`src/rtl/maccum_sched_pkg.sv`:
```
// maccum_sched_pkg: shared state/tag types and bus-width helpers for maccum_sched.
package maccum_sched_pkg;
  typedef enum logic [0:0] {ST_IDLE, ST_ISSUE} state_e;
  typedef logic tag_t;
  function automatic int wb_w(input int np, input int nc, input int wf);
    return np * nc * wf + nc * wf;
  endfunction
  function automatic int st_w(input int np, input int wf);
    return np * wf;
  endfunction
  function automatic int ac_w(input int np, input int nc, input int wf);
    return nc * ($clog2(np) + wf);
  endfunction
endpackage

```
`src/rtl/maccum_sched_if.sv`:
```
// maccum_sched_if: requester, Maccum-side and result handshake buses of maccum_sched.
interface maccum_sched_if
  import maccum_sched_pkg::*;
#(
  parameter int NP = 3,
  parameter int NC = 2,
  parameter int WF = 8
);
  localparam int WB = wb_w(NP, NC, WF);
  localparam int ST = st_w(NP, WF);
  localparam int AC = ac_w(NP, NC, WF);
  logic          iValid_AM_Job0, iValid_AM_Job1;
  logic          oReady_AM_Job0, oReady_AM_Job1;
  logic [WB-1:0] iData_AM_WeightBias0, iData_AM_WeightBias1;
  logic [ST-1:0] iData_AM_State0, iData_AM_State1;
  logic          oValid_BM_Result0, oValid_BM_Result1;
  logic          iReady_BM_Result0, iReady_BM_Result1;
  logic [AC-1:0] oData_BM_Result0, oData_BM_Result1;
  logic          oValid_BM_WeightBias, iReady_BM_WeightBias;
  logic [WB-1:0] oData_BM_WeightBias;
  logic          oValid_BM_StateM, iReady_BM_StateM;
  logic [ST-1:0] oData_BM_StateM;
  logic          iValid_AM_Accum0, oReady_AM_Accum0;
  logic [AC-1:0] iData_AM_Accum0;
  modport master (
    input  iValid_AM_Job0, iValid_AM_Job1, iData_AM_WeightBias0, iData_AM_WeightBias1,
           iData_AM_State0, iData_AM_State1, iReady_BM_Result0, iReady_BM_Result1,
           iReady_BM_WeightBias, iReady_BM_StateM, iValid_AM_Accum0, iData_AM_Accum0,
    output oReady_AM_Job0, oReady_AM_Job1, oValid_BM_Result0, oValid_BM_Result1,
           oData_BM_Result0, oData_BM_Result1, oValid_BM_WeightBias, oData_BM_WeightBias,
           oValid_BM_StateM, oData_BM_StateM, oReady_AM_Accum0
  );
  modport slave (
    output iValid_AM_Job0, iValid_AM_Job1, iData_AM_WeightBias0, iData_AM_WeightBias1,
           iData_AM_State0, iData_AM_State1, iReady_BM_Result0, iReady_BM_Result1,
           iReady_BM_WeightBias, iReady_BM_StateM, iValid_AM_Accum0, iData_AM_Accum0,
    input  oReady_AM_Job0, oReady_AM_Job1, oValid_BM_Result0, oValid_BM_Result1,
           oData_BM_Result0, oData_BM_Result1, oValid_BM_WeightBias, oData_BM_WeightBias,
           oValid_BM_StateM, oData_BM_StateM, oReady_AM_Accum0
  );
endinterface

```
`src/rtl/maccum_tag_fifo.sv`:
```
// maccum_tag_fifo: in-order FIFO of 1-bit requester tags with full/empty flags.
module maccum_tag_fifo
  import maccum_sched_pkg::*;
#(
  parameter int DEPTH = 4
) (
  input  logic clk,
  input  logic rst_n,
  input  logic push_i,
  input  tag_t tag_i,
  input  logic pop_i,
  output tag_t head_o,
  output logic full_o,
  output logic empty_o
);
  localparam int AW = $clog2(DEPTH);
  tag_t [DEPTH-1:0] mem_q, mem_d;
  logic [AW-1:0]    wp_q, wp_d, rp_q, rp_d;
  logic [AW:0]      cnt_q, cnt_d;
  always_comb begin
    mem_d = mem_q;
    if (push_i) mem_d[wp_q] = tag_i;
    wp_d  = push_i ? wp_q + 1'b1 : wp_q;
    rp_d  = pop_i ? rp_q + 1'b1 : rp_q;
    cnt_d = cnt_q + (AW+1)'(push_i) - (AW+1)'(pop_i);
  end
  always_ff @(posedge clk or negedge rst_n)
    if (!rst_n) begin
      mem_q <= '0;
      wp_q  <= '0;
      rp_q  <= '0;
      cnt_q <= '0;
    end else begin
      mem_q <= mem_d;
      wp_q  <= wp_d;
      rp_q  <= rp_d;
      cnt_q <= cnt_d;
    end
  assign head_o  = mem_q[rp_q];
  assign full_o  = cnt_q == (AW+1)'(DEPTH);
  assign empty_o = cnt_q == '0;
endmodule

```
`src/rtl/maccum_sched.sv`:
```
// maccum_sched: two-requester job scheduler sharing one Maccum, results routed back by tag.
// Define MACCUM_SCHED_PRIO_EN for strict R0 priority instead of round-robin.
module maccum_sched
  import maccum_sched_pkg::*;
#(
  parameter int NP    = 3,
  parameter int NC    = 2,
  parameter int WF    = 8,
  parameter int DEPTH = 4
) (
  input  logic iCLK,
  input  logic iRST,
  maccum_sched_if.master bus
);
  localparam int WB = wb_w(NP, NC, WF);
  localparam int ST = st_w(NP, WF);
  localparam logic [0:0] IDLE  = 1'(ST_IDLE);
  localparam logic [0:0] ISSUE = 1'(ST_ISSUE);
  logic [0:0]    state_q, state_d;
  logic          wb_done_q, wb_done_d, st_done_q, st_done_d;
  logic [WB-1:0] wb_q, wb_d;
  logic [ST-1:0] st_q, st_d;
  logic          v_wb, v_st, wb_hs, st_hs, acc, full, empty, pop;
  tag_t          win, head;
`ifdef MACCUM_SCHED_PRIO_EN
  assign win = !bus.iValid_AM_Job0;
`else
  logic lp_q, lp_d;
  assign win  = (bus.iValid_AM_Job0 & bus.iValid_AM_Job1) ? !lp_q : bus.iValid_AM_Job1;
  assign lp_d = acc ? win : lp_q;
  // lp starts at 1 so R0 takes the first tie
  always_ff @(posedge iCLK or negedge iRST)
    if (!iRST) lp_q <= 1'b1;
    else lp_q <= lp_d;
`endif
  assign acc   = iRST & (state_q == IDLE) & !full & (bus.iValid_AM_Job0 | bus.iValid_AM_Job1);
  assign v_wb  = (state_q == ISSUE) & !wb_done_q;
  assign v_st  = (state_q == ISSUE) & !st_done_q;
  assign wb_hs = v_wb & bus.iReady_BM_WeightBias;
  assign st_hs = v_st & bus.iReady_BM_StateM;
  always_comb begin
    state_d   = acc ? ISSUE :
                ((state_q == ISSUE) & (wb_done_q | wb_hs) & (st_done_q | st_hs)) ? IDLE : state_q;
    wb_done_d = acc ? 1'b0 : wb_done_q | wb_hs;
    st_done_d = acc ? 1'b0 : st_done_q | st_hs;
    wb_d      = acc ? (win ? bus.iData_AM_WeightBias1 : bus.iData_AM_WeightBias0) : wb_q;
    st_d      = acc ? (win ? bus.iData_AM_State1 : bus.iData_AM_State0) : st_q;
  end
  always_ff @(posedge iCLK or negedge iRST)
    if (!iRST) begin
      state_q   <= IDLE;
      wb_done_q <= 1'b0;
      st_done_q <= 1'b0;
      wb_q      <= '0;
      st_q      <= '0;
    end else begin
      state_q   <= state_d;
      wb_done_q <= wb_done_d;
      st_done_q <= st_done_d;
      wb_q      <= wb_d;
      st_q      <= st_d;
    end
  maccum_tag_fifo #(.DEPTH(DEPTH)) u_fifo (
    .clk(iCLK), .rst_n(iRST), .push_i(acc), .tag_i(win), .pop_i(pop),
    .head_o(head), .full_o(full), .empty_o(empty)
  );
  assign bus.oReady_AM_Job0       = acc & !win;
  assign bus.oReady_AM_Job1       = acc & win;
  assign bus.oValid_BM_WeightBias = v_wb;
  assign bus.oValid_BM_StateM     = v_st;
  assign bus.oData_BM_WeightBias  = wb_q;
  assign bus.oData_BM_StateM      = st_q;
  // results are matched to requesters purely by issue order
  assign bus.oValid_BM_Result0    = bus.iValid_AM_Accum0 & !empty & !head;
  assign bus.oValid_BM_Result1    = bus.iValid_AM_Accum0 & !empty & head;
  assign bus.oData_BM_Result0     = bus.iData_AM_Accum0;
  assign bus.oData_BM_Result1     = bus.iData_AM_Accum0;
  assign bus.oReady_AM_Accum0     = !empty & (head ? bus.iReady_BM_Result1 : bus.iReady_BM_Result0);
  assign pop                      = bus.iValid_AM_Accum0 & bus.oReady_AM_Accum0;
endmodule

```
`src/flat_wrapper.sv`:
```
// flat-port wrapper written by rule: the top's interface ports become plain ports
module maccum_sched_flat import maccum_sched_pkg::*;
#(
  parameter int NP    = 3,
  parameter int NC    = 2,
  parameter int WF    = 8,
  parameter int DEPTH = 4
)
  (iCLK, iRST, bus_iValid_AM_Job0, bus_iValid_AM_Job1, bus_iData_AM_WeightBias0, bus_iData_AM_WeightBias1, bus_iData_AM_State0, bus_iData_AM_State1, bus_iReady_BM_Result0, bus_iReady_BM_Result1, bus_iReady_BM_WeightBias, bus_iReady_BM_StateM, bus_iValid_AM_Accum0, bus_iData_AM_Accum0, bus_oReady_AM_Job0, bus_oReady_AM_Job1, bus_oValid_BM_Result0, bus_oValid_BM_Result1, bus_oData_BM_Result0, bus_oData_BM_Result1, bus_oValid_BM_WeightBias, bus_oData_BM_WeightBias, bus_oValid_BM_StateM, bus_oData_BM_StateM, bus_oReady_AM_Accum0);
  maccum_sched_if #(.NP(NP), .NC(NC), .WF(WF)) bus_i ();
  input  logic iCLK;
  input  logic iRST;
  input wire logic [$bits(bus_i.iValid_AM_Job0)-1:0] bus_iValid_AM_Job0;
  input wire logic [$bits(bus_i.iValid_AM_Job1)-1:0] bus_iValid_AM_Job1;
  input wire logic [$bits(bus_i.iData_AM_WeightBias0)-1:0] bus_iData_AM_WeightBias0;
  input wire logic [$bits(bus_i.iData_AM_WeightBias1)-1:0] bus_iData_AM_WeightBias1;
  input wire logic [$bits(bus_i.iData_AM_State0)-1:0] bus_iData_AM_State0;
  input wire logic [$bits(bus_i.iData_AM_State1)-1:0] bus_iData_AM_State1;
  input wire logic [$bits(bus_i.iReady_BM_Result0)-1:0] bus_iReady_BM_Result0;
  input wire logic [$bits(bus_i.iReady_BM_Result1)-1:0] bus_iReady_BM_Result1;
  input wire logic [$bits(bus_i.iReady_BM_WeightBias)-1:0] bus_iReady_BM_WeightBias;
  input wire logic [$bits(bus_i.iReady_BM_StateM)-1:0] bus_iReady_BM_StateM;
  input wire logic [$bits(bus_i.iValid_AM_Accum0)-1:0] bus_iValid_AM_Accum0;
  input wire logic [$bits(bus_i.iData_AM_Accum0)-1:0] bus_iData_AM_Accum0;
  output wire logic [$bits(bus_i.oReady_AM_Job0)-1:0] bus_oReady_AM_Job0;
  output wire logic [$bits(bus_i.oReady_AM_Job1)-1:0] bus_oReady_AM_Job1;
  output wire logic [$bits(bus_i.oValid_BM_Result0)-1:0] bus_oValid_BM_Result0;
  output wire logic [$bits(bus_i.oValid_BM_Result1)-1:0] bus_oValid_BM_Result1;
  output wire logic [$bits(bus_i.oData_BM_Result0)-1:0] bus_oData_BM_Result0;
  output wire logic [$bits(bus_i.oData_BM_Result1)-1:0] bus_oData_BM_Result1;
  output wire logic [$bits(bus_i.oValid_BM_WeightBias)-1:0] bus_oValid_BM_WeightBias;
  output wire logic [$bits(bus_i.oData_BM_WeightBias)-1:0] bus_oData_BM_WeightBias;
  output wire logic [$bits(bus_i.oValid_BM_StateM)-1:0] bus_oValid_BM_StateM;
  output wire logic [$bits(bus_i.oData_BM_StateM)-1:0] bus_oData_BM_StateM;
  output wire logic [$bits(bus_i.oReady_AM_Accum0)-1:0] bus_oReady_AM_Accum0;
  assign bus_i.iValid_AM_Job0 = bus_iValid_AM_Job0;
  assign bus_i.iValid_AM_Job1 = bus_iValid_AM_Job1;
  assign bus_i.iData_AM_WeightBias0 = bus_iData_AM_WeightBias0;
  assign bus_i.iData_AM_WeightBias1 = bus_iData_AM_WeightBias1;
  assign bus_i.iData_AM_State0 = bus_iData_AM_State0;
  assign bus_i.iData_AM_State1 = bus_iData_AM_State1;
  assign bus_i.iReady_BM_Result0 = bus_iReady_BM_Result0;
  assign bus_i.iReady_BM_Result1 = bus_iReady_BM_Result1;
  assign bus_i.iReady_BM_WeightBias = bus_iReady_BM_WeightBias;
  assign bus_i.iReady_BM_StateM = bus_iReady_BM_StateM;
  assign bus_i.iValid_AM_Accum0 = bus_iValid_AM_Accum0;
  assign bus_i.iData_AM_Accum0 = bus_iData_AM_Accum0;
  assign bus_oReady_AM_Job0 = bus_i.oReady_AM_Job0;
  assign bus_oReady_AM_Job1 = bus_i.oReady_AM_Job1;
  assign bus_oValid_BM_Result0 = bus_i.oValid_BM_Result0;
  assign bus_oValid_BM_Result1 = bus_i.oValid_BM_Result1;
  assign bus_oData_BM_Result0 = bus_i.oData_BM_Result0;
  assign bus_oData_BM_Result1 = bus_i.oData_BM_Result1;
  assign bus_oValid_BM_WeightBias = bus_i.oValid_BM_WeightBias;
  assign bus_oData_BM_WeightBias = bus_i.oData_BM_WeightBias;
  assign bus_oValid_BM_StateM = bus_i.oValid_BM_StateM;
  assign bus_oData_BM_StateM = bus_i.oData_BM_StateM;
  assign bus_oReady_AM_Accum0 = bus_i.oReady_AM_Accum0;
  maccum_sched #(.NP(NP), .NC(NC), .WF(WF), .DEPTH(DEPTH)) u_core (.iCLK(iCLK), .iRST(iRST), .bus(bus_i));
endmodule
```
`config.mk`:
```
export PLATFORM = asap7
export DESIGN_NAME = maccum_sched_flat
export DESIGN_NICKNAME = d
export VERILOG_FILES = /design/src/rtl/maccum_sched_pkg.sv /design/src/rtl/maccum_sched_if.sv /design/src/rtl/maccum_tag_fifo.sv /design/src/rtl/maccum_sched.sv /design/src/flat_wrapper.sv
export SDC_FILE = /design/constraint.sdc
export NUM_CORES = 1
export LEC_CHECK = 0
export ABC_CLOCK_PERIOD_IN_PS = 380
export BUFFER_PORTS_ARGS = -buffer_cell BUFx2_ASAP7_75t_R
export CELL_PAD_IN_SITES_DETAIL_PLACEMENT = 0
export CELL_PAD_IN_SITES_GLOBAL_PLACEMENT = 1
export CORE_MARGIN = 1
export CORE_UTILIZATION = 36
export CORNER = TC
export DETAILED_ROUTE_END_ITERATION = 7
export PLACE_DENSITY = 0.9
export SLEW_MARGIN = 20
export SYNTH_ARGS = -nofsm -noshare
export SYNTH_HDL_FRONTEND = slang
export SYNTH_SLANG_ARGS = --single-unit
```
`constraint.sdc`:
```
# times in ps, capacitances in fF
create_clock -name iCLK -period 380 [get_ports iCLK]
set_clock_uncertainty 20 [all_clocks]
set_input_delay 57 -clock iCLK [delete_from_list [all_inputs] [get_ports iCLK]]
set_output_delay 57 -clock iCLK [all_outputs]
set_load 1 [all_outputs]
```
==> results_dict.tcl, run 1 <==
set metrics [dict create \
    vias_per_cell 6.04 \
    period_share_pct 100 \
    arrival_ps 304 \
    io_buffer_count 279 \
    grt_pass1_vias 6918 \
    num_antenna_cells 0 \
    yosys_warnings 1 \
    ys_top_cells_by_area "DFFASRHQNx1 (44%), AOI21x1 (12%), OA211x2 (12%), INVx1 (9.1%), NAND2x1 (8.9%)" \
    clk_pin_slew_worst_paths_ps 31 \
    worst_pin_slew_ps 174 \
    required_ps 303 \
    setup_viol 1 \
    netlist_area_um2 89.2 \
    status "finished with violations" \
    drc 0 \
    grt_usage_pct 8.13 \
    synth-async-reset-ratio_pct 100 \
    grt_max_degree 104 \
    clock_sinks 103 \
    cts_tree "done" \
    grt_pass1_wl_um 3380 \
    die_w_um 17.7 \
    seq_area_um2 39.0 \
    cts_buffers 9 \
    coreArea_um2 241 \
    ctsLongestPathBuffers 2 \
    fin_nets 1303 \
    dr_total_vias 7349 \
    final_area_um2 121 \
    hp-class "input pin to flop" \
    layout.cells.non_filler 1216 \
    synth_cell_types 29 \
    synth_top_area_share_pct 43.8 \
    ys_ff_latch 103 \
    drv_cap 0 \
    initial_core_util_pct 37.0 \
    yosysSeqAreaShare_pct 43.8 \
    layout_common_cells "BUFx2 (331), INVx1 (186), DFFASRHQNx1 (103), TIEHIx1 (103), AOI21x1 (93)" \
    gp_congestion 0.554 \
    die_area_um2 315 \
    clock_latency_ps 67 \
    wire_per_inst_um 1.80 \
    multi_input_area_um2 35.2 \
    p_total_w 0.00170 \
    yosysTopAreaCell "DFFASRHQNx1" \
    place_area_um2 113 \
    final_layout_size_suffix_gt1_share_pct 44.6 \
    finalHoldViolations 0 \
    ys.flop_type "DFFASRHQNx1" \
    finalWirelength_um 2190 \
    dr.pass1.iters 4 \
    die_h_um 17.7 \
    dp_hpwl_um 1610 \
    placedCellCount 1129 \
    end_kind "primary output" \
    clockRootBuffer "BUFx4" \
    finalSetupTns_ps -0.678 \
    synth.avg_cell_area_um2 0.128 \
    ant_nets 0 \
    areaGrowthSynthToFinish_pct 35.2 \
    pin_count 340 \
    htree_levels 3 \
    slew_headroom_pct 45.7 \
    min_period_ps 381 \
    power_density_nw_per_um2 14100 \
    start_kind "flop" \
    drtIter0Drc 149 \
    grt-ovfl-total 0 \
    violations "setup timing" \
    path_max_fanout 5 \
    num-fill-cells 1285 \
    clock.fmax_mhz 2630 \
    leakage_nw 84.7 \
    fin_hold_ws_ps 3.56 \
    ir_drop_mv 3.97 \
    maxSlewViolCount 0 \
    fp-row-count 57 \
    rsz0062_at_grt "true" \
    layout_commonest_cell "BUFx2" \
    finalWorstSetupSlack_ps -0.678 \
    path_class "flop to primary output" \
    synthCells 698 \
]
layer usage:
metal	track usage, %	wire length [um]	up-vias
M7	0	0	-
M6	0.646	17	0
M2	17.4	757	3775
M3	14.6	979	505
M5	4.41	177	29
M1	-	-	2837
M4	3.73	256	203
final timing paths:
check | to | slack [ps] | from | depth (start not counted)
setup / recovery | bus_oReady_AM_Accum0 | -0.7 | u_core.u_fifo.rp_q[0] | 6
hold / removal | u_core.bus.oData_BM_WeightBias[30] | 4 | bus_iData_AM_WeightBias1[30] | 4
setup reg to reg | u_core.u_fifo.cnt_q[2] | 7 | u_core.u_fifo.rp_q[0] | 9
hold reg to reg | u_core.bus.oData_BM_WeightBias[50] | 35 | u_core.bus.oData_BM_WeightBias[50] | 1
max in group asynchronous | u_core.bus.oData_BM_StateM[11] | 213 | iRST | 5
min in group asynchronous | u_core.u_fifo.cnt_q[2] | 12 | iRST | 4
cells in the mapped netlist (all sizes together) (3+ instances only):
master / number
OA21: 5
BUF: 82
DFFASRHQN: 103
OR3: 6
AND4: 4
AND3: 4
AOI21: 93
NAND2: 91
AND2: 6
XNOR2: 5
INV: 186
OA211: 92
OAI21: 3
NOR2: 5
what timing repair did:
item | CTS | global route
hold buffers | 20 | 36
setup buffers | 5 | 8
endpoints found under the setup margin | 2 | 5
gates resized for setup | 5 | 3
pin swaps | 2 | 5
hold endpoints to repair | 20 | 83
cloned | 0 | 1
logic make-up after synthesis:
| family | after synthesis | synth area share (%) |
|---|---|---|
| other | 1 | 0.0491 |
| xor gates and xnor gates | 5 | 0.932 |
| buffers and inverters | 268 | 16.7 |
| AOI/OAI and AO/OA | 198 | 25.9 |
| and+or+nand+nor | 122 | 12.4 |
| DFF | 103 | 43.8 |
| adders and majority gates | 1 | 0.229 |
power by group:
part | leakage (nW) | internal [W] | total, W | switching [W]
sequential | 19.3 | 0.000570 | 0.000700 | 0.000130
combinational | 63.0 | 0.000420 | 0.000812 | 0.000392
clock | 2.42 | 0.0000787 | 0.000192 | 0.000114
total | 84.7 | 0.00107 | 0.00170 | 0.000636
flip-flops by register name, indices dropped and copies added (netlist names):
register                        count
u_core.wb_done_q                    1
u_core.u_fifo.wp_q                  2
u_core.u_fifo.cnt_q                 3
u_core.bus.oData_BM_StateM         24
u_core.state_q                      1
u_core.u_fifo.mem_q                 4
u_core.st_done_q                    1
u_core.lp_q                         1
u_core.u_fifo.rp_q                  2
u_core.bus.oData_BM_WeightBias     64
final cells by class:
type,count,share of cell area [%]
inverters,186,6.75
well taps,114,2.76
multi-input cells,326,29.2
repair buffers,368,23.6
clock buffers,12,1.22
clock inverters,4,0.363
tie cells,103,3.74
flip-flops and latches,103,32.4
critical path, cell delays in order (launching register included):
cell,delay [ps]
DFFASRHQNx1,75
BUFx3,26
NAND2x1,8
OA211x2,43
OR3x1,30
OA211x2,35
BUFx3,19
per-stage QoR:
stage,setup WS [ps],utilization [%]
2_1_floorplan,17.1,-
3_3_place_gp,22.2,46.7
3_5_place_dp,16.7,46.7
4_1_cts,-5.40,48.4
5_1_grt,-13.2,50.0
6_report,-0.678,50.0
No activity file was read; power rests on OpenSTA's default activity.
==> run 2, diff against run 1 <==
--- a/config.mk
+++ b/config.mk
@@ -13,7 +13,7 @@
 export CORE_UTILIZATION = 36
 export CORNER = TC
 export DETAILED_ROUTE_END_ITERATION = 7
-export PLACE_DENSITY = 0.9
+export PLACE_DENSITY = 0.93
 export SLEW_MARGIN = 20
 export SYNTH_ARGS = -nofsm -noshare
 export SYNTH_HDL_FRONTEND = slang
==> run 2 against run 1 <==
- the flow now finishes without violations
- non-clock buffer count is 14 lower
- die area stayed put
- worst hold slack worse by 2.3 ps
- critical path depth is 1 higher
- final cell count is 1.2% lower
- sequential power hardly changed
- fmax is 1.5% higher
- critical path type unchanged
- critical endpoint unchanged
==> results_dict.tcl, run 2 (same netlist as run 1, synthesis figures left out) <==
set metrics [dict create \
    grt_usage_pct 7.99 \
    maxSlewViolCount 0 \
    crit_path_cell_trace "BUFx3 > AND2x4 > AOI211x1 > BUFx3 > OR3x1 > OA211x2 > BUFx3" \
    critPathMaxStageDelay_ps 64 \
    clk_pin_slew_worst_paths_ps 31 \
    initial_core_util_pct 37.0 \
    grt_pass1_wl_um 3340 \
    ctsLongestPathBuffers 2 \
    areaGrowthSynthToFinish_pct 32.9 \
    power_density_nw_per_um2 14100 \
    end_kind "primary output" \
    ant_nets 0 \
    setup_viol 0 \
    arrival_ps 298 \
    drv_cap 0 \
    gp_congestion 0.550 \
    cts_buffers 9 \
    final_area_um2 118 \
    grt_max_degree 85 \
    coreArea_um2 241 \
    drtIter0Drc 154 \
    grt-ovfl-total 0 \
    clock_latency_ps 67 \
    final_layout_size_suffix_gt1_share_pct 43.8 \
    hp-class "input pin to async pin" \
    die_area_um2 315 \
    worst_pin_slew_ps 190 \
    rsz0062_at_grt "true" \
    period_share_pct 98.7 \
    clock.fmax_mhz 2670 \
    cts_tree "done" \
    num-fill-cells 1272 \
    intPower_w 0.00104 \
    num_antenna_cells 0 \
    drc 0 \
    power_switching_share_pct 37.6 \
    dp_hpwl_um 1620 \
    pin_count 340 \
    p_total_w 0.00167 \
    slew_headroom_pct 40.7 \
    fp-row-count 57 \
    layout_common_cells "BUFx2 (332), INVx1 (186), DFFASRHQNx1 (103), TIEHIx1 (103), AOI21x1 (93)" \
    dr_total_vias 7181 \
    path_class "flop to primary output" \
    fin_hold_ws_ps 1.24 \
    layout_commonest_cell "BUFx2" \
    pwr-share-comb_pct 46.8 \
    layout.cells.non_filler 1202 \
    fin_nets 1289 \
    cpMostUsedCell "BUFx3" \
    dr.pass1.iters 4 \
    wire_per_inst_um 1.75 \
    leakage_nw 81.4 \
    die_h_um 17.7 \
    final_util_pct 49.2 \
    start_kind "flop" \
    grt_pass1_vias 7007 \
    pwr-share-seq_pct 41.8 \
    placedCellCount 1128 \
    clockRootBuffer "BUFx4" \
    status "completed" \
    required_ps 303 \
    die_w_um 17.7 \
    ir_drop_mv 4.06 \
    min_period_ps 375 \
    p_sw_w 0.000628 \
    place_area_um2 112 \
    htree_levels 3 \
    largest_reg_flops 64 \
    vias_per_cell 5.97 \
    clock_sinks 103 \
    finalWirelength_um 2110 \
    io_buffer_count 279 \
    slowest_stage "DFFASRHQNx1" \
    finalHoldViolations 0 \
    p_clk_share_pct 11.3 \
    path_max_fanout 4 \
]
run 2: changes by cell type in the layout (fill, tap and decap cells not counted):
cell     previous run  this run
BUFx3              28        19
BUFx8               3         0
BUFx6f              5         3
INVx5               2         0
AND2x2              5         4
AND2x4              1         2
BUFx10              2         3
BUFx16f             1         0
BUFx2             331       332
BUFx24              1         0
INVx4               0         1
INVx6               2         3
NAND2x1            90        91
NAND2x2             1         0
run 2: per-stage QoR:
step	setup slack, ps	TNS [ps]
floorplan	17.1	0
global placement	22.0	0
detailed placement	17.2	0
CTS	0.0621	0
global route	-7.62	-7.63
finish	4.79	0
run 2: power by group through the flow:
stage                     registers [W]  logic [W]  clock network [W]
final                          0.000698   0.000781           0.000189
after global routing           0.000710   0.000829           0.000203
after CTS                      0.000700   0.000778           0.000195
after detailed placement       0.000715   0.000765                  0
after global placement         0.000711   0.000757                  0
after floorplan                0.000700   0.000527                  0
run 2: area by class of cell:
cell class	count	area [um2]	area share [%]
sequential	103	39.0	33.0
multi-input combinational	326	35.2	29.7
timing repair buffer	354	26.4	22.3
inverter	186	8.14	6.87
tie	103	4.51	3.80
tap	114	3.32	2.81
clock buffer	12	1.40	1.18
clock inverter	4	0.437	0.369
run 2: worst paths after layout:
path	start	to	slack, ps	depth (start not counted)
min in group iCLK	bus_iData_AM_WeightBias1[26]	u_core.bus.oData_BM_WeightBias[26]	4	4
setup reg to reg	u_core.u_fifo.rp_q[0]	u_core.u_fifo.cnt_q[2]	11	10
setup / recovery	u_core.u_fifo.rp_q[0]	bus_oReady_AM_Accum0	5	7
hold reg to reg	u_core.bus.oData_BM_WeightBias[8]	u_core.bus.oData_BM_WeightBias[8]	35	1
max in group asynchronous	iRST	u_core.lp_q	135	3
hold / removal	iRST	u_core.bus.oData_BM_WeightBias[50]	1	2
run 2: routing by layer:
metal / global-route usage (%) / routed length, um
M6: 0.529 / 15
M5: 3.78 / 156
M7: 0 / 0
M3: 15.0 / 976
M4: 3.65 / 226
M2: 16.8 / 730
run 2: timing repair:
item	in CTS	in global routing
resized for setup	0	2
endpoints found under the setup margin	2	3
setup buffers	3	1
pin swaps	0	0
hold endpoints to repair	15	39
hold buffers	15	39
run 2: worst max-delay path, delay by kind of cell, from the launching register on:
family          cells  cell delay [ps]
compound gates      2               47
flops               1               64
simple gates        2               47
buf+inv             3               71
==> run 3, diff against run 2 <==
--- a/config.mk
+++ b/config.mk
@@ -14,6 +14,7 @@
 export CORNER = TC
 export DETAILED_ROUTE_END_ITERATION = 7
 export PLACE_DENSITY = 0.93
+export SETUP_SLACK_MARGIN = 30.0
 export SLEW_MARGIN = 20
 export SYNTH_ARGS = -nofsm -noshare
 export SYNTH_HDL_FRONTEND = slang
==> run 3 against run 2 <==
- the run now ends with setup timing unresolved
- critical path depth is 1 lower
- final area is 0.33% lower
- power is 1.6% higher
- critical path type unchanged
==> results_dict.tcl, run 3 (same netlist as run 1, synthesis figures left out) <==
set metrics [dict create \
    fp-row-count 57 \
    required_ps 303 \
    cts_buffers 9 \
    path_class "flop to primary output" \
    end_kind "primary output" \
    drtIter0Drc 145 \
    grt_usage_pct 8.29 \
    finalHoldViolations 0 \
    clock_sinks 103 \
    maxSlewViolCount 0 \
    arrival_ps 303 \
    die_h_um 17.7 \
    grt_max_degree 104 \
    status "finished with violations" \
    die_w_um 17.7 \
    largest_reg_flops 64 \
    place_area_um2 112 \
    hp-class "input pin to flop" \
    violations "setup timing" \
    clock.fmax_mhz 2630 \
    clock_latency_ps 68 \
    finalWorstSetupSlack_ps -0.330 \
    dp_hpwl_um 1640 \
    setup_viol 1 \
    finalWirelength_um 2190 \
    power_density_nw_per_um2 14400 \
    slew_headroom_pct 31.0 \
    pin_count 340 \
    final_area_um2 118 \
    p_total_w 0.00170 \
    ff2ff_path_depth 10 \
    routed-wl-m3_um 980 \
    worst_pin_slew_ps 221 \
    grt_pass1_wl_um 3400 \
    ir_drop_mv 4.46 \
    drc 0 \
    period_share_pct 100 \
    final_layout_size_suffix_gt1_share_pct 43.1 \
    grt-ovfl-total 0 \
    wire_per_inst_um 1.84 \
    placedCellCount 1127 \
    cts_tree "done" \
    initial_core_util_pct 37.0 \
    coreArea_um2 241 \
    htree_levels 3 \
    start_kind "flop" \
    areaGrowthSynthToFinish_pct 32.4 \
    layout.cells.non_filler 1186 \
    clockRootBuffer "BUFx4" \
    path_max_fanout 4 \
    leakage_nw 82.4 \
    clk_pin_slew_worst_paths_ps 32 \
    fin_hold_ws_ps 3.45 \
    layout_common_cells "BUFx2 (299), INVx1 (186), DFFASRHQNx1 (103), TIEHIx1 (103), AOI21x1 (93)" \
    gp_congestion 0.542 \
    grt_pass1_vias 6743 \
    wl_m4_um 254 \
    preCtsSetupSlack_ps 20.6 \
    vias_per_cell 6.04 \
    io_buffer_count 279 \
    ctsLongestPathBuffers 2 \
    wl_m2_um 765 \
    ant_nets 0 \
    dr.pass1.iters 4 \
    die_area_um2 315 \
    min_period_ps 380 \
    dr_total_vias 7166 \
    layout_commonest_cell "BUFx2" \
    fin_nets 1273 \
    rsz0062_at_grt "true" \
    drv_cap 0 \
    holdPathStages 4 \
    num_antenna_cells 0 \
]
-- run 3: path summary, 6_finish.rpt --
path                                         startpoint                                  to  slack (ps)
max                               u_core.u_fifo.rp_q[0]                bus_oReady_AM_Accum0        -0.3
min                        bus_iData_AM_WeightBias1[14]  u_core.bus.oData_BM_WeightBias[14]           3
max reg2reg                       u_core.u_fifo.rp_q[0]              u_core.u_fifo.cnt_q[2]         0.4
min reg2reg                      u_core.u_fifo.mem_q[2]              u_core.u_fifo.mem_q[2]          36
max in group asynchronous                          iRST                         u_core.lp_q         250
min in group asynchronous                          iRST              u_core.u_fifo.cnt_q[2]           8
-- run 3: cell type report --
type                    count  area, um2
clock buffers              12       1.24
clock inverters             4      0.365
fillers                  1308        123
inverters                 186       8.14
multi-input cells         326       35.2
flip-flops and latches    103       39.0
well taps                 114       3.32
tie cells                 103       4.51
repair buffers            338       26.3
-- run 3: report_power, final --
group / internal (W) / leakage [nW] / switching, W
sequential: 0.000570 / 19.3 / 0.000130
clock: 0.0000624 / 1.88 / 0.000110
combinational: 0.000427 / 61.3 / 0.000396
total: 0.00106 / 82.4 / 0.000636
-- run 3: per-stage QoR --
step                util, %  TNS [ps]
floorplan                 -         0
global placement       46.7         0
detailed placement     46.7         0
CTS                    48.3     -7.04
global route           49.0     -25.1
finish                 49.0    -0.330
-- run 3: worst max-delay path: stages, from the launching register on --
cell and delay, ps:
DFFASRHQNx1 74, INVx1 21, AOI211x1 29, BUFx3 29
OR3x1 28, OA211x2 35, BUFx3 19
-- run 3: layer usage --
metal | GRT usage [%] | vias to the layer above | part of all wire (%)
M3 | 15.1 | 493 | 45
M2 | 17.9 | 3681 | 35
M5 | 4.32 | 34 | 7.8
M1 | - | 2776 | -
M4 | 3.52 | 182 | 12
M7 | 0 | - | 0
M6 | 0.548 | 0 | 0.64
-- run 3: timing repair --
action	in CTS	in global routing
setup endpoints to repair	6	46
gates resized for setup	7	6
endpoints found under the hold margin	4	27
hold buffers	4	19
setup buffers	16	2
cloned	2	0
pin swaps	6	4
